`src/rtl/rv32_fetch_stage.sv`:
```
// Instruction fetch stage: issues sequential word fetches under a credit limit,
// queues returned words with their PCs, and hands {pc, instr} to decode.
module rv32_fetch_stage #(
  parameter logic [31:0] RESET_PC = 32'h0000_0000,
  parameter int unsigned DEPTH    = 2
) (
  input  logic        clk,
  input  logic        rst,
  output logic        imem_req_valid,
  input  logic        imem_req_ready,
  output logic [31:0] imem_req_addr,
  input  logic        imem_rsp_valid,
  input  logic [31:0] imem_rsp_data,
  input  logic        redirect,
  input  logic [31:0] redirect_pc,
  output logic        fetch_valid,
  input  logic        fetch_ready,
  output logic [31:0] fetch_pc,
  output logic [31:0] fetch_instr
);

  localparam int unsigned PTR_W = (DEPTH > 1) ? $clog2(DEPTH) : 1;
  localparam int unsigned CNT_W = $clog2(DEPTH + 1);
  localparam int unsigned SUM_W = CNT_W + 2;

  typedef logic [PTR_W-1:0] ptr_t;
  typedef logic [CNT_W-1:0] cnt_t;

  localparam ptr_t             LAST_PTR     = ptr_t'(DEPTH - 1);
  localparam logic [SUM_W-1:0] CREDIT_LIMIT = SUM_W'(DEPTH);

  function automatic ptr_t ptr_next(input ptr_t p);
    return (p == LAST_PTR) ? '0 : p + ptr_t'(1);
  endfunction

  logic [31:0] pc_q, pc_d;
  cnt_t        outstanding_q, outstanding_d;
  cnt_t        discard_q, discard_d;
  cnt_t        count_q, count_d;
  ptr_t        pcq_head_q, pcq_head_d, pcq_tail_q, pcq_tail_d;
  ptr_t        fifo_head_q, fifo_head_d, fifo_tail_q, fifo_tail_d;

  logic [31:0] pcq_mem        [DEPTH];
  logic [31:0] fifo_pc_mem    [DEPTH];
  logic [31:0] fifo_instr_mem [DEPTH];

  logic             req_fire, rsp_drop, rsp_keep, fifo_push, fifo_pop;
  logic [SUM_W-1:0] in_use;

  // outstanding counts live requests only; on redirect they move into discard,
  // so every in-flight response is counted exactly once across the two.
  always_comb begin
    in_use         = SUM_W'(outstanding_q) + SUM_W'(count_q) + SUM_W'(discard_q);
    imem_req_valid = !rst && !redirect && (in_use < CREDIT_LIMIT);
    imem_req_addr  = pc_q & 32'hFFFF_FFFC;
    req_fire       = imem_req_valid && imem_req_ready;
    rsp_drop       = imem_rsp_valid && (discard_q != '0);
    rsp_keep       = imem_rsp_valid && (discard_q == '0);
    fetch_valid    = (count_q != '0) && !redirect;
    fetch_pc       = (count_q != '0) ? fifo_pc_mem[fifo_head_q]    : '0;
    fetch_instr    = (count_q != '0) ? fifo_instr_mem[fifo_head_q] : '0;
    fifo_push      = rsp_keep && !redirect;
    fifo_pop       = fetch_valid && fetch_ready;
  end

  // NOTE: every _d starts from its _q so no path through this block infers a latch.
  always_comb begin
    pc_d          = pc_q;
    outstanding_d = outstanding_q;
    discard_d     = discard_q;
    count_d       = count_q;
    pcq_head_d    = pcq_head_q;
    pcq_tail_d    = pcq_tail_q;
    fifo_head_d   = fifo_head_q;
    fifo_tail_d   = fifo_tail_q;

    if (req_fire) begin
      pc_d       = pc_q + 32'd4;
      pcq_tail_d = ptr_next(pcq_tail_q);
    end
    if (imem_rsp_valid) pcq_head_d = ptr_next(pcq_head_q);

    if (redirect) begin
      pc_d          = redirect_pc & 32'hFFFF_FFFC;
      outstanding_d = '0;
      discard_d     = discard_q + outstanding_q - cnt_t'(imem_rsp_valid);
      count_d       = '0;
      fifo_head_d   = '0;
      fifo_tail_d   = '0;
    end else begin
      outstanding_d = outstanding_q + cnt_t'(req_fire) - cnt_t'(rsp_keep);
      discard_d     = discard_q - cnt_t'(rsp_drop);
      count_d       = count_q + cnt_t'(fifo_push) - cnt_t'(fifo_pop);
      if (fifo_push) fifo_tail_d = ptr_next(fifo_tail_q);
      if (fifo_pop)  fifo_head_d = ptr_next(fifo_head_q);
    end
  end

  // NOTE: sequential state uses non-blocking assignments only.
  always_ff @(posedge clk) begin
    if (rst) begin
      pc_q          <= RESET_PC;
      outstanding_q <= '0;
      discard_q     <= '0;
      count_q       <= '0;
      pcq_head_q    <= '0;
      pcq_tail_q    <= '0;
      fifo_head_q   <= '0;
      fifo_tail_q   <= '0;
    end else begin
      pc_q          <= pc_d;
      outstanding_q <= outstanding_d;
      discard_q     <= discard_d;
      count_q       <= count_d;
      pcq_head_q    <= pcq_head_d;
      pcq_tail_q    <= pcq_tail_d;
      fifo_head_q   <= fifo_head_d;
      fifo_tail_q   <= fifo_tail_d;
    end
  end

  // NOTE: storage arrays are not reset; occupancy lives in the counters and pointers.
  always_ff @(posedge clk) begin
    if (req_fire) pcq_mem[pcq_tail_q] <= imem_req_addr;
    if (fifo_push) begin
      fifo_pc_mem[fifo_tail_q]    <= pcq_mem[pcq_head_q];
      fifo_instr_mem[fifo_tail_q] <= imem_rsp_data;
    end
  end

  // A response with nothing in flight means memory and fetch disagree on credit.
  assert property (@(posedge clk) disable iff (rst)
    imem_rsp_valid |-> ((outstanding_q != '0) || (discard_q != '0)));

endmodule

```
`config.mk`:
```
export PLATFORM = ihp-sg13g2
export DESIGN_NAME = rv32_fetch_stage
export DESIGN_NICKNAME = d
export VERILOG_FILES = /design/src/rtl/rv32_fetch_stage.sv
export SDC_FILE = /design/constraint.sdc
export NUM_CORES = 1
export LEC_CHECK = 0
export ABC_CLOCK_PERIOD_IN_PS = 1300
export BUFFER_PORTS_ARGS = -buffer_cell sg13g2_buf_2
export CELL_PAD_IN_SITES_DETAIL_PLACEMENT = 1
export CELL_PAD_IN_SITES_GLOBAL_PLACEMENT = 1
export CORE_ASPECT_RATIO = 1.2
export CORE_MARGIN = 17
export CORE_UTILIZATION = 42
export CTS_CLUSTER_DIAMETER = 50
export DETAILED_ROUTE_END_ITERATION = 10
export PLACE_DENSITY_LB_ADDON = 0.1
export SLEW_MARGIN = 0
export SYNTH_ARGS = -nofsm -noshare
export SYNTH_HDL_FRONTEND = slang
export SYNTH_SLANG_ARGS = --single-unit
export TNS_END_PERCENT = 5
```
`constraint.sdc`:
```
create_clock -name clk -period 1.3 [get_ports clk]
set_input_delay 0.065 -clock clk [delete_from_list [all_inputs] [get_ports clk]]
set_output_delay 0.065 -clock clk [all_outputs]
set_load 0.05 [all_outputs]
```
# [After elaboration in Yosys (flattened, before gate mapping)]
# Memory sizes are Yosys's and may differ from the RTL's. A register that Yosys moved wholly into a read port is not among the register bits.
# Index checks and enable logic that the tools add are counted.
[totals] ff_bits=42 latch_bits=0 ram_bits=188 mem_bits_ro=0 out_inout_bits=98 mem_count=3
[memory_table] name="fifo_instr_mem" words=2 width=32 rd=1 rd_clocked_by_memory_dff=1 write_ports=1 line="45" source="logic [31:0] fifo_instr_mem [DEPTH];"
[memory_table] name="fifo_pc_mem" words=2 width=32 rd=1 rd_clocked_by_memory_dff=1 write_ports=1 line="44" source="logic [31:0] fifo_pc_mem [DEPTH];"
[memory_table] name="pcq_mem" words=2 width=30 rd=1 rd_clocked_by_memory_dff=1 write_ports=1 line="43" source="logic [31:0] pcq_mem [DEPTH];"
[classes] n_addsub=14 n_mul=0 div_mod_pow=0 magnitude_cmp=1 n_eq_ne=0 n_shift=0 n_mux=19 bitwise_logic=0 reduce_logical=15
[ops] operator="$mux 32" count=4
[ops] operator="$add 32x3->32 const B" count=1
[ops] operator="$mux 1" count=14
[ops] operator="$logic_and 1x1->1" count=8
[ops] operator="$sub 2x1->2" count=4
[ops] operator="$reduce_bool 2->1" count=3
[ops] operator="$add 1x1->1 const B" count=4
[ops] operator="$add 2x1->2" count=2
[ops] operator="$add 3x2->4" count=1
[ops] operator="$lt 4x2->1 const B" count=1
[ops] operator="$add 2x2->3" count=1
[ops] operator="$add 2x2->2" count=1
[ops] operator="$logic_not 1->1" count=2
[ops] operator="$logic_not 2->1" count=1
[ops] operator="$mux 2" count=1
[ops] operator="$reduce_or 2->1" count=1

# [Depth between registers and ports, before layout]
# Gate-level depths: netlist of run 1.
[depth] depth_word=7 ltp_mapped=9 depth_no_buf=6

# [Worst setup path after synthesis of run 1]
# No wires, ideal clock.
[synth_timing] path_type="reg-to-reg" start="register pc_q[11]" end="register pc_q[22]" setup_time_ns=0.126 arrival_time_ns=1.388 t_required_ns=1.174 path_slack_ns=-0.214 path_stages_with_launch=8 n_path_buf=2 period_less_slack_ns=1.514 path_cell_list="dfrbpq_1 buf_8 nand4_1 nor4_2 and2_1 buf_8 mux2_1 a21oi_1"
[synth_via] elab_chain_cells=3
[synth_rtl] element="start, declared" line="36" source="logic [31:0] pc_q, pc_d;"
[synth_rtl] element="start signal, assigned" line="111" source="pc_q <= pc_d;"
[synth_rtl] element="$add 32x3->32" line="78" source="pc_d = pc_q + 32'd4;"
[synth_rtl] element="$mux 32" line="77" source="if (req_fire) begin"
[synth_rtl] element="$mux 32" line="83" source="if (redirect) begin"
# Every way passes these cells. The select of a mux whose other input is x is not followed.
# A chain may end at the register's enable or synchronous reset.

# [Worst setup path in the final report of run 1]
[layout_timing] start="register pc_q[12]" end="register pc_q[28]"
# Same word-level chain as after synthesis.

==> flow_summary.json, run 1 <==
{
  "rows": 62,
  "outcome": "finished, violations left",
  "p_comb_frac": 0.129,
  "crit_family": "simple AND/OR/NAND/NOR gates",
  "dp_hpwl_mm": 33.3,
  "overflow": 0,
  "synth_most_common_cell": "dfrbpq_1",
  "synth.largest_area_cell": "dfrbpq_1",
  "end_kind": "flop",
  "drtAntennaViolNets": 0,
  "sw_frac_of_total": 0.194,
  "ys_types": 35,
  "max_freq_mhz": 748,
  "cts_tree": "done",
  "cp_num_buf_inv": 3,
  "grt_start_max_net_pins": 9,
  "relSlewSlack": 0.912,
  "setup.worst_path.class": "reg -> reg",
  "cp.required_ns": 1.48,
  "cp_max_fo": 3,
  "postRouteWirelength_mm": 45.4,
  "syn_inst": 1104,
  "gp_congestion": 0.508,
  "crit_chain": "nand4_1 -> buf_2 -> nor4_2 -> buf_2 -> buf_8 -> nand4_1 -> mux2_1 -> o21ai_1",
  "slew_viol_final": 0,
  "fin_crit_sh": 1.03,
  "syn_area_sq_um": 20100,
  "fp.dieH_um": 274,
  "synthFlopType": "dfrbpq_1",
  "grt.total_usage": 0.0919,
  "fin_skew_ns": 0.00957,
  "ys_ff_latch": 226,
  "avgSynthCellArea_sq_um": 18.2,
  "die_w_um": 234,
  "yosys.area.top_type_share": 0.550,
  "pre_cts_ws_ns": -0.485,
  "synth_common_cells": "dfrbpq_1, a21oi_1, mux2_1, nor2_1, nand2_1",
  "drtIter0Drc": 395,
  "vias": 9210,
  "hp-class": "in -> reg",
  "clock-sinks": 226,
  "cell_internal_pwr_mw": 18.6,
  "ys_top_cells_by_area": "dfrbpq_1, mux2_1, a21oi_1, nor2_1, nand2b_1",
  "avgRoutedWirePerCell_um": 26.3,
  "drive_above_1_share": 0.217,
  "syn_to_final_growth_pct": 43.0,
  "cts_buffers": 45,
  "drv_fanout": 0,
  "start_util": 0.432,
  "drv_cap": 0,
  "whs_ns": 0.0493,
  "cp_slowest_cell": "mux2_1",
  "design_area_sq_um": 28800,
  "worst_slack_ns": -0.0368,
  "power.switching_mw": 4.48,
  "ys_seq_area_frac": 0.550,
  "drc": 0,
  "clk_pin_slew_ns": 0.03,
  "synth_warnings": 1,
  "hold_violations": 0,
  "p_leak_nw": 1200,
  "well_tap_count": 0,
  "cp-start-kind": "flop",
  "cpPeakStageDelay_ns": 0.19,
  "fin_nets": 1773,
  "clk_latency_ns": 0.31,
  "cts_max_path_buffers": 3,
  "seqPwrFrac": 0.530,
  "ir_drop_mv": 12.5,
  "violations": "setup timing",
  "antenna_found_initial": 0,
  "dieArea_sq_um": 64100,
  "core-area_sq_um": 46700,
  "cts_root_buf": "buf_8",
  "min_period_ns": 1.34,
  "antennaDiodeCount": 0,
  "power_frac_clock": 0.342,
  "grt_pass1_vias": 10100,
  "rsz0062_at_grt": "yes",
  "ios": 168,
  "worst_ep_arrival_time_ns": 1.52,
  "post_drt_via_cell_ratio": 5.33,
  "postPlaceCellArea_sq_um": 24400,
  "h-tree-depth": 3,
  "grt_pass1_wl_mm": 70.1,
  "drtPass1Iterations": 4,
  "worst_pin_slew_ns": 0.221,
  "numPortBuffers": 161,
  "setup_viol_count_final": 2,
  "p_per_area_nw_per_um2": 802
}
-- path summary, 6_finish.rpt --
kind	end	startpoint	cells past startpoint	slack, ns
worst min register to register	fifo_pc_mem[1][29]	fifo_pc_mem[1][29]	2	0.30
worst min-delay path	pc_q[29]	redirect_pc[29]	3	0.05
worst max-delay path	pc_q[28]	pc_q[12]	8	-0.04
worst max register to register	pc_q[28]	pc_q[12]	8	-0.04
-- worst min-delay path: cells and delay by family --
kind | cells | cell delay, ns
buffers and inverters | 1 | 0.06
AO/OA/AOI/OAI | 2 | 0.16
-- cell usage in the layout (no fill, tap or decap), types with 3 or more instances in the layout --
master / n
xnor2_1: 12
and2_1: 7
buf_1: 116
nand2_1: 74
dfrbpq_1: 216
a21oi_1: 166
nor4_1: 3
dfrbpq_2: 10
inv_1: 23
dlygate4sd3_1: 61
nor3_1: 17
and4_1: 3
nor4_2: 4
mux2_1: 127
nor2_2: 5
tiehi: 226
a22oi_1: 11
a21oi_2: 25
tielo: 4
and3_1: 8
a221oi_1: 8
nand3_1: 27
nand2_2: 4
inv_2: 11
buf_8: 73
nor2b_1: 35
nor2_1: 88
o21ai_1: 24
nand4_1: 23
buf_4: 28
buf_2: 159
xor2_1: 6
nand2b_1: 66
buf_16: 49
-- metal layers --
layer   track usage  part of all wire  routed length [um]
Metal2        0.231              0.56               25600
Metal3        0.144              0.42               19100
Metal4            0             0.015                 698
Metal5            0           0.00018                   8
-- power by group through the flow --
stage | sequential (mW) | clock [mW] | combinational [mW]
final | 12.2 | 7.89 | 2.97
after global routing | 12.4 | 8.26 | 3.30
after CTS | 12.2 | 7.98 | 2.82
after detailed placement | 12.3 | 0 | 2.60
after global placement | 12.2 | 0 | 2.52
after floorplan | 12.2 | 0 | 1.78
-- per-stage QoR --
| step | cells | utilization | power [mW] | TNS (ns) |
|---|---|---|---|---|
| CTS | 1719 | 0.601 | 23.0 | -0.0519 |
| floorplan | 1332 | - | 14.0 | -1.60 |
| detailed placement | 1584 | 0.522 | 14.9 | -6.77 |
| finish | 1729 | 0.617 | 23.1 | -0.0671 |
| global route | 1729 | 0.617 | 23.9 | -0.922 |
| global placement | 1578 | 0.521 | 14.8 | 0 |
-- area by class of cell --
| cell class | count | area, sq um |
|---|---|---|
| Inverter | 18 | 112 |
| Tie cell | 230 | 1670 |
| Clock inverter | 18 | 122 |
| Multi-Input combinational cell | 751 | 8180 |
| Clock buffer | 55 | 2210 |
| Timing Repair Buffer | 431 | 5420 |
| Sequential cell | 226 | 11100 |
| Fill cell | 2870 | 17900 |
-- flip-flops by register name, indices dropped and copies added, names as in the netlist, named ones only --
register and count:
count_q 2, discard_q 2, fifo_head_q 1, fifo_instr_mem 64, fifo_pc_mem 60, fifo_tail_q 1
outstanding_q 2, pc_q 30, pcq_head_q 1, pcq_mem 60, pcq_tail_q 1
-- kinds of logic after synthesis --
kind of cell | count (synthesis) | share of synthesized area
and+or+nand+nor | 369 | 0.158
AOI/OAI and AO/OA | 235 | 0.109
DFF | 226 | 0.550
muxes | 129 | 0.116
buffers and inverters | 125 | 0.0533
xor gates and xnor gates | 18 | 0.0130
other | 2 | 0.000721
-- what timing repair did --
action | in CTS | in global routing
pin swaps | 5 | 16
gates resized for setup | 64 | 101
gates cloned | 0 | 0
setup buffers | 2 | 9
hold buffers | 60 | 1
hold endpoints to repair | 91 | 1
endpoints found under the setup margin | 96 | 209
Power figures use the tool's default switching activity.
==> run 2, diff against run 1 <==
ABC_CLOCK_PERIOD_IN_PS = 1620   (was 1300)
CORE_UTILIZATION = 45   (was 42)
clock period = 1.62 ns   (was 1.3 ns; I/O delays follow)
==> run 2 against run 1 <==
Net effect:
- the flow now finishes without violations
- sequential share of layout area is 2.8 points higher
- setup slack better by 0.18 ns
- worst hold slack worse by 0.031 ns
- die area is 5.8% lower
- critical path depth is 2 lower
- count of clock-buffer cells in the layout is 1 higher
- fmax is 9.7% lower
- clock power is 20% lower
- design area is 7.0% lower
- clock skew is 0.0024 ns lower
- power is 21% lower
- critical path type unchanged
- largest cell class unchanged
==> flow_summary.json, run 2 (synthesis gave the netlist of run 1 again) <==
{
  "syn_to_final_growth_pct": 33.0,
  "cts_buffers": 44,
  "final_common_cell": "tiehi",
  "worst-r2r-cell-count": 6,
  "dpl.cell_count": 1542,
  "overflow": 0,
  "drtPass1Iterations": 4,
  "drtIter0Drc": 391,
  "rsz0062_at_grt": "no",
  "clock-sinks": 226,
  "min-delay-start": "redirect_pc[21]",
  "fin_crit_sh": 0.914,
  "largest_reg_flops": 64,
  "die_w_um": 227,
  "rows": 60,
  "core-area_sq_um": 43700,
  "fp.dieH_um": 266,
  "min_path_cells": 3,
  "antennaDiodeCount": 0,
  "vias": 8896,
  "grt_start_max_net_pins": 9,
  "avgRoutedWirePerCell_um": 26.3,
  "hp-class": "in -> reg",
  "p_leak_nw": 1090,
  "worst_ep_arrival_time_ns": 1.65,
  "worstReg2RegStart": "pc_q[10]",
  "end_kind": "flop",
  "postRouteWirelength_mm": 43.7,
  "mostFrequentLayoutCells": "tiehi, dfrbpq_1, a21oi_1",
  "cp.required_ns": 1.79,
  "grt.total_usage": 0.0953,
  "well_tap_count": 0,
  "ios": 168,
  "sw_frac_of_total": 0.192,
  "cell_internal_pwr_mw": 14.8,
  "top_register": "fifo_instr_mem",
  "numPortBuffers": 161,
  "outcome": "finished, final reports clean",
  "setup_viol_count_final": 0,
  "top_regs": "fifo_instr_mem x64, fifo_pc_mem x60, pcq_mem x60",
  "fin_nets": 1709,
  "post_drt_via_cell_ratio": 5.36,
  "gp_congestion": 0.515,
  "setup.worst_path.class": "reg -> reg",
  "fin_setup_tns_ns": 0,
  "clk_pin_slew_ns": 0.02,
  "worst_r2r_endpoint": "pc_q[30]",
  "seqPwrFrac": 0.538,
  "n_fill_cell": 2725,
  "dieArea_sq_um": 60400,
  "r2r_slack_ns": 0.14,
  "antenna_found_initial": 0,
  "whs_ns": 0.0182,
  "slew_viol_final": 0,
  "hold_violations": 0,
  "holdPathEnd": "pc_q[21]",
  "fin_skew_ns": 0.00722,
  "ir_drop_mv": 19.2,
  "grt_pass1_vias": 9890,
  "worst_pin_slew_ns": 0.288,
  "h-tree-depth": 3,
  "drtAntennaViolNets": 0,
  "min_period_ns": 1.48,
  "power_frac_clock": 0.348,
  "power.switching_mw": 3.50,
  "cp_max_fo": 5,
  "clk_latency_ns": 0.30,
  "drc": 0,
  "drv_cap": 0,
  "grt_pass1_wl_mm": 68.1,
  "cp-start-kind": "flop",
  "fin_cells": 1660,
  "relSlewSlack": 0.885,
  "p_per_area_nw_per_um2": 682,
  "cts_root_buf": "buf_8",
  "cts_max_path_buffers": 3,
  "power.total_mw": 18.3,
  "dp_hpwl_mm": 32.8,
  "drive_above_1_share": 0.160,
  "drv_fanout": 0,
  "p_comb_frac": 0.114,
  "cts_tree": "done",
  "max_freq_mhz": 675,
  "start_util": 0.461
}
run 2: cell count changes in the layout (fill, tap and decap cells not counted), moves of 3 or more:
cell           change
buf_8             -51
buf_2             +24
dfrbpq_2           -9
buf_4             -25
buf_16             -6
a21oi_2           -24
nand2_2            -3
nand2_1            +3
dfrbpq_1           +9
buf_1              +7
inv_2              -8
dlygate4sd3_1     -11
a21oi_1           +24
run 2: layout make-up:
class / instances / area (sq um) / area share
sequential: 226 / 11100 / 0.413
multi-input combinational: 751 / 7990 / 0.298
timing repair buffer: 368 / 3650 / 0.136
clock buffer: 56 / 2240 / 0.0834
tie: 230 / 1670 / 0.0623
inverter: 18 / 99.8 / 0.00373
clock inverter: 11 / 74.4 / 0.00278
run 2: per-layer routing:
| layer | global-route usage | wire, um |
|---|---|---|
| Metal3 | 0.147 | 18700 |
| Metal4 | 0.00160 | 502 |
| Metal2 | 0.243 | 24600 |
| Metal5 | 0 | 0 |
run 2: worst max-delay path by stage:
stage | start | to
3_5_place_dp | redirect | pcq_mem[0][5]
6_report | pc_q[10] | pc_q[30]
4_1_cts | outstanding_q[1] | pcq_mem[0][29]
3_3_place_gp | pc_q[17] | pc_q[30]
2_1_floorplan | pc_q[11] | pc_q[22]
5_1_grt | pc_q[10] | pc_q[30]
run 2: repair_timing:
action,CTS,global route
hold endpoints to repair,79,2
hold buffers,48,2
pin swaps,0,2
setup buffers,0,1
gates resized for setup,1,7
setup endpoints to repair,20,33
gates cloned,0,0
run 2: worst max-delay path: stages (launching register included):
cell and delay [ns]:
dfrbpq_1 0.24, nand3_1 0.22, nor4_2 0.21, buf_1 0.21, nand4_1 0.16, a221oi_1 0.21
a21oi_1 0.11
run 2: per-stage QoR:
step           area (sq um)  utilization  setup WS (ns)
4_1_cts               26700        0.612         0.0230
3_5_place_dp          23600        0.541         0.0324
6_report              26800        0.614          0.139
3_3_place_gp          23600        0.541          0.180
2_1_floorplan         21800            -          0.106
5_1_grt               26800        0.614        0.00167
run 2: power by group through the flow:
stage | logic, mW | clock network, mW | registers [mW]
after floorplan | 1.43 | 0 | 9.78
after global placement | 1.91 | 0 | 9.84
after detailed placement | 1.97 | 0 | 9.88
after CTS | 2.08 | 6.40 | 9.83
after global routing | 2.32 | 6.63 | 9.93
final | 2.09 | 6.35 | 9.82
==> run 3, diff against run 2 <==
CTS_BUF_LIST = sg13g2_buf_16   (was unset)
==> run 3 against run 2 <==
Net effect:
- count of clock-buffer cells in the layout fell by 5
- critical path type is now reg -> out
- core utilization fell by 1.1 points
- power up 1.2%
- first-iteration DRC count grew 9.5%
- setup slack worse by 0.010 ns
- register-to-register slack about the same
- clock skew is 0.0020 ns lower
- largest cell class unchanged
- design area is 1.8% lower
- sequential share of layout area increased by 0.75 points
- via count is 1.5% lower
- critical endpoint is now imem_req_valid
==> flow_summary.json, run 3 (synthesis gave the netlist of run 1 again) <==
{
  "p_per_area_nw_per_um2": 702,
  "clock-sinks": 226,
  "cts_root_buf": "buf_16",
  "drtAntennaViolNets": 0,
  "clk_latency_ns": 0.26,
  "syn_to_final_growth_pct": 30.6,
  "h-tree-depth": 3,
  "grt_pass1_wl_mm": 66.8,
  "well_tap_count": 0,
  "clk_pin_slew_ns": 0.02,
  "rsz0062_at_grt": "yes",
  "p_leak_nw": 1110,
  "slew_viol_final": 0,
  "cp-start-kind": "flop",
  "drive_above_1_share": 0.162,
  "numPortBuffers": 161,
  "pre_cts_ws_ns": 0.0324,
  "ios": 168,
  "worst_pin_slew_ns": 0.288,
  "design_area_sq_um": 26300,
  "overflow": 0,
  "drtPass1Iterations": 4,
  "setup.worst_path.class": "reg -> out",
  "cts_buffers": 44,
  "min_period_ns": 1.49,
  "max_freq_mhz": 671,
  "dpl.cell_count": 1542,
  "dp_hpwl_mm": 32.8,
  "fin_nets": 1671,
  "fp.dieH_um": 266,
  "ir_drop_mv": 16.7,
  "core-area_sq_um": 43700,
  "gp_congestion": 0.515,
  "postPlaceCellArea_sq_um": 23600,
  "top_register": "fifo_instr_mem",
  "antennaDiodeCount": 0,
  "n_fill_cell": 2757,
  "setup_viol_count_final": 0,
  "start_util": 0.461,
  "relSlewSlack": 0.885,
  "drv_cap": 0,
  "top_layer_used": "Metal4",
  "worst_slack_ns": 0.129,
  "mostFrequentLayoutCells": "dfrbpq_1, tiehi, a21oi_1",
  "hp-class": "in -> reg",
  "die_w_um": 227,
  "outcome": "finished, final reports clean",
  "whs_ns": 0.0267,
  "hold_violations": 0,
  "fin_crit_sh": 0.920,
  "dieArea_sq_um": 60400,
  "end_kind": "primary output",
  "top_regs": "fifo_instr_mem x64, fifo_pc_mem x60, pcq_mem x60",
  "grt_start_max_net_pins": 9,
  "fin_cells": 1622,
  "worst_ep_arrival_time_ns": 1.41,
  "drv_fanout": 0,
  "fin_skew_ns": 0.00520,
  "largest_reg_flops": 64,
  "cp_max_fo": 8,
  "rows": 60,
  "fin_setup_tns_ns": 0,
  "drc": 0,
  "vias": 8764,
  "postRouteWirelength_mm": 42.8,
  "cts_max_path_buffers": 3,
  "drtIter0Drc": 428,
  "cts_setup_buffers": 0,
  "cts_tree": "done",
  "post_drt_via_cell_ratio": 5.40,
  "grt_pass1_vias": 9650,
  "avgRoutedWirePerCell_um": 26.4,
  "wl_metal3_mm": 18.5,
  "grt.total_usage": 0.0934,
  "antenna_found_initial": 0,
  "route.metal4.wl_um": 580,
  "cp.required_ns": 1.54,
  "metal2_length_mm": 23.8
}
run 3: timing repair:
action	4_1_cts	5_1_grt
gates resized for setup	1	4
hold endpoints to repair	14	3
setup endpoints to repair	5	13
pin swaps	0	2
hold buffers	11	2
run 3: power breakdown:
part / switching, mW / total [mW] / internal [mW]
clock: 2.00 / 6.63 / 4.63
combinational: 1.08 / 2.03 / 0.944
sequential: 0.466 / 9.82 / 9.35
run 3: critical path, cell delays in order, from the launching register on:
cell      delay (ns)
dfrbpq_1        0.21
o21ai_1         0.11
nand4_1         0.19
inv_2           0.06
buf_2           0.10
buf_2           0.14
buf_1           0.17
buf_4           0.17
run 3: metal layers:
layer,vias up,GRT usage
Metal1,4764,-
Metal2,3924,0.240
Metal3,76,0.144
Metal4,0,0
Metal5,-,0
run 3: final timing paths:
kind / startpoint / end / slack (ns) / cells after the start
worst min register to register: fifo_pc_mem[0][27] / fifo_pc_mem[0][27] / 0.30 / 2
worst max register to register: outstanding_q[0] / pcq_mem[0][29] / 0.14 / 8
worst min-delay path: imem_rsp_data[25] / fifo_instr_mem[0][25] / 0.03 / 2
worst max-delay path: outstanding_q[0] / imem_req_valid / 0.13 / 7
run 3: cell type report:
cell class / instances / area, sq um / share of cell area
sequential: 226 / 11100 / 0.421
multi-input combinational: 751 / 7990 / 0.304
timing repair buffer: 330 / 3030 / 0.115
clock buffer: 51 / 2310 / 0.0879
tie: 230 / 1670 / 0.0635
clock inverter: 16 / 129 / 0.00490
inverter: 18 / 99.8 / 0.00379
run 3: per-stage QoR:
step / power, mW / utilization
2_1_floorplan: 11.2 / -
3_3_place_gp: 11.7 / 0.541
3_5_place_dp: 11.9 / 0.541
4_1_cts: 18.6 / 0.602
5_1_grt: 19.1 / 0.603
6_report: 18.5 / 0.603
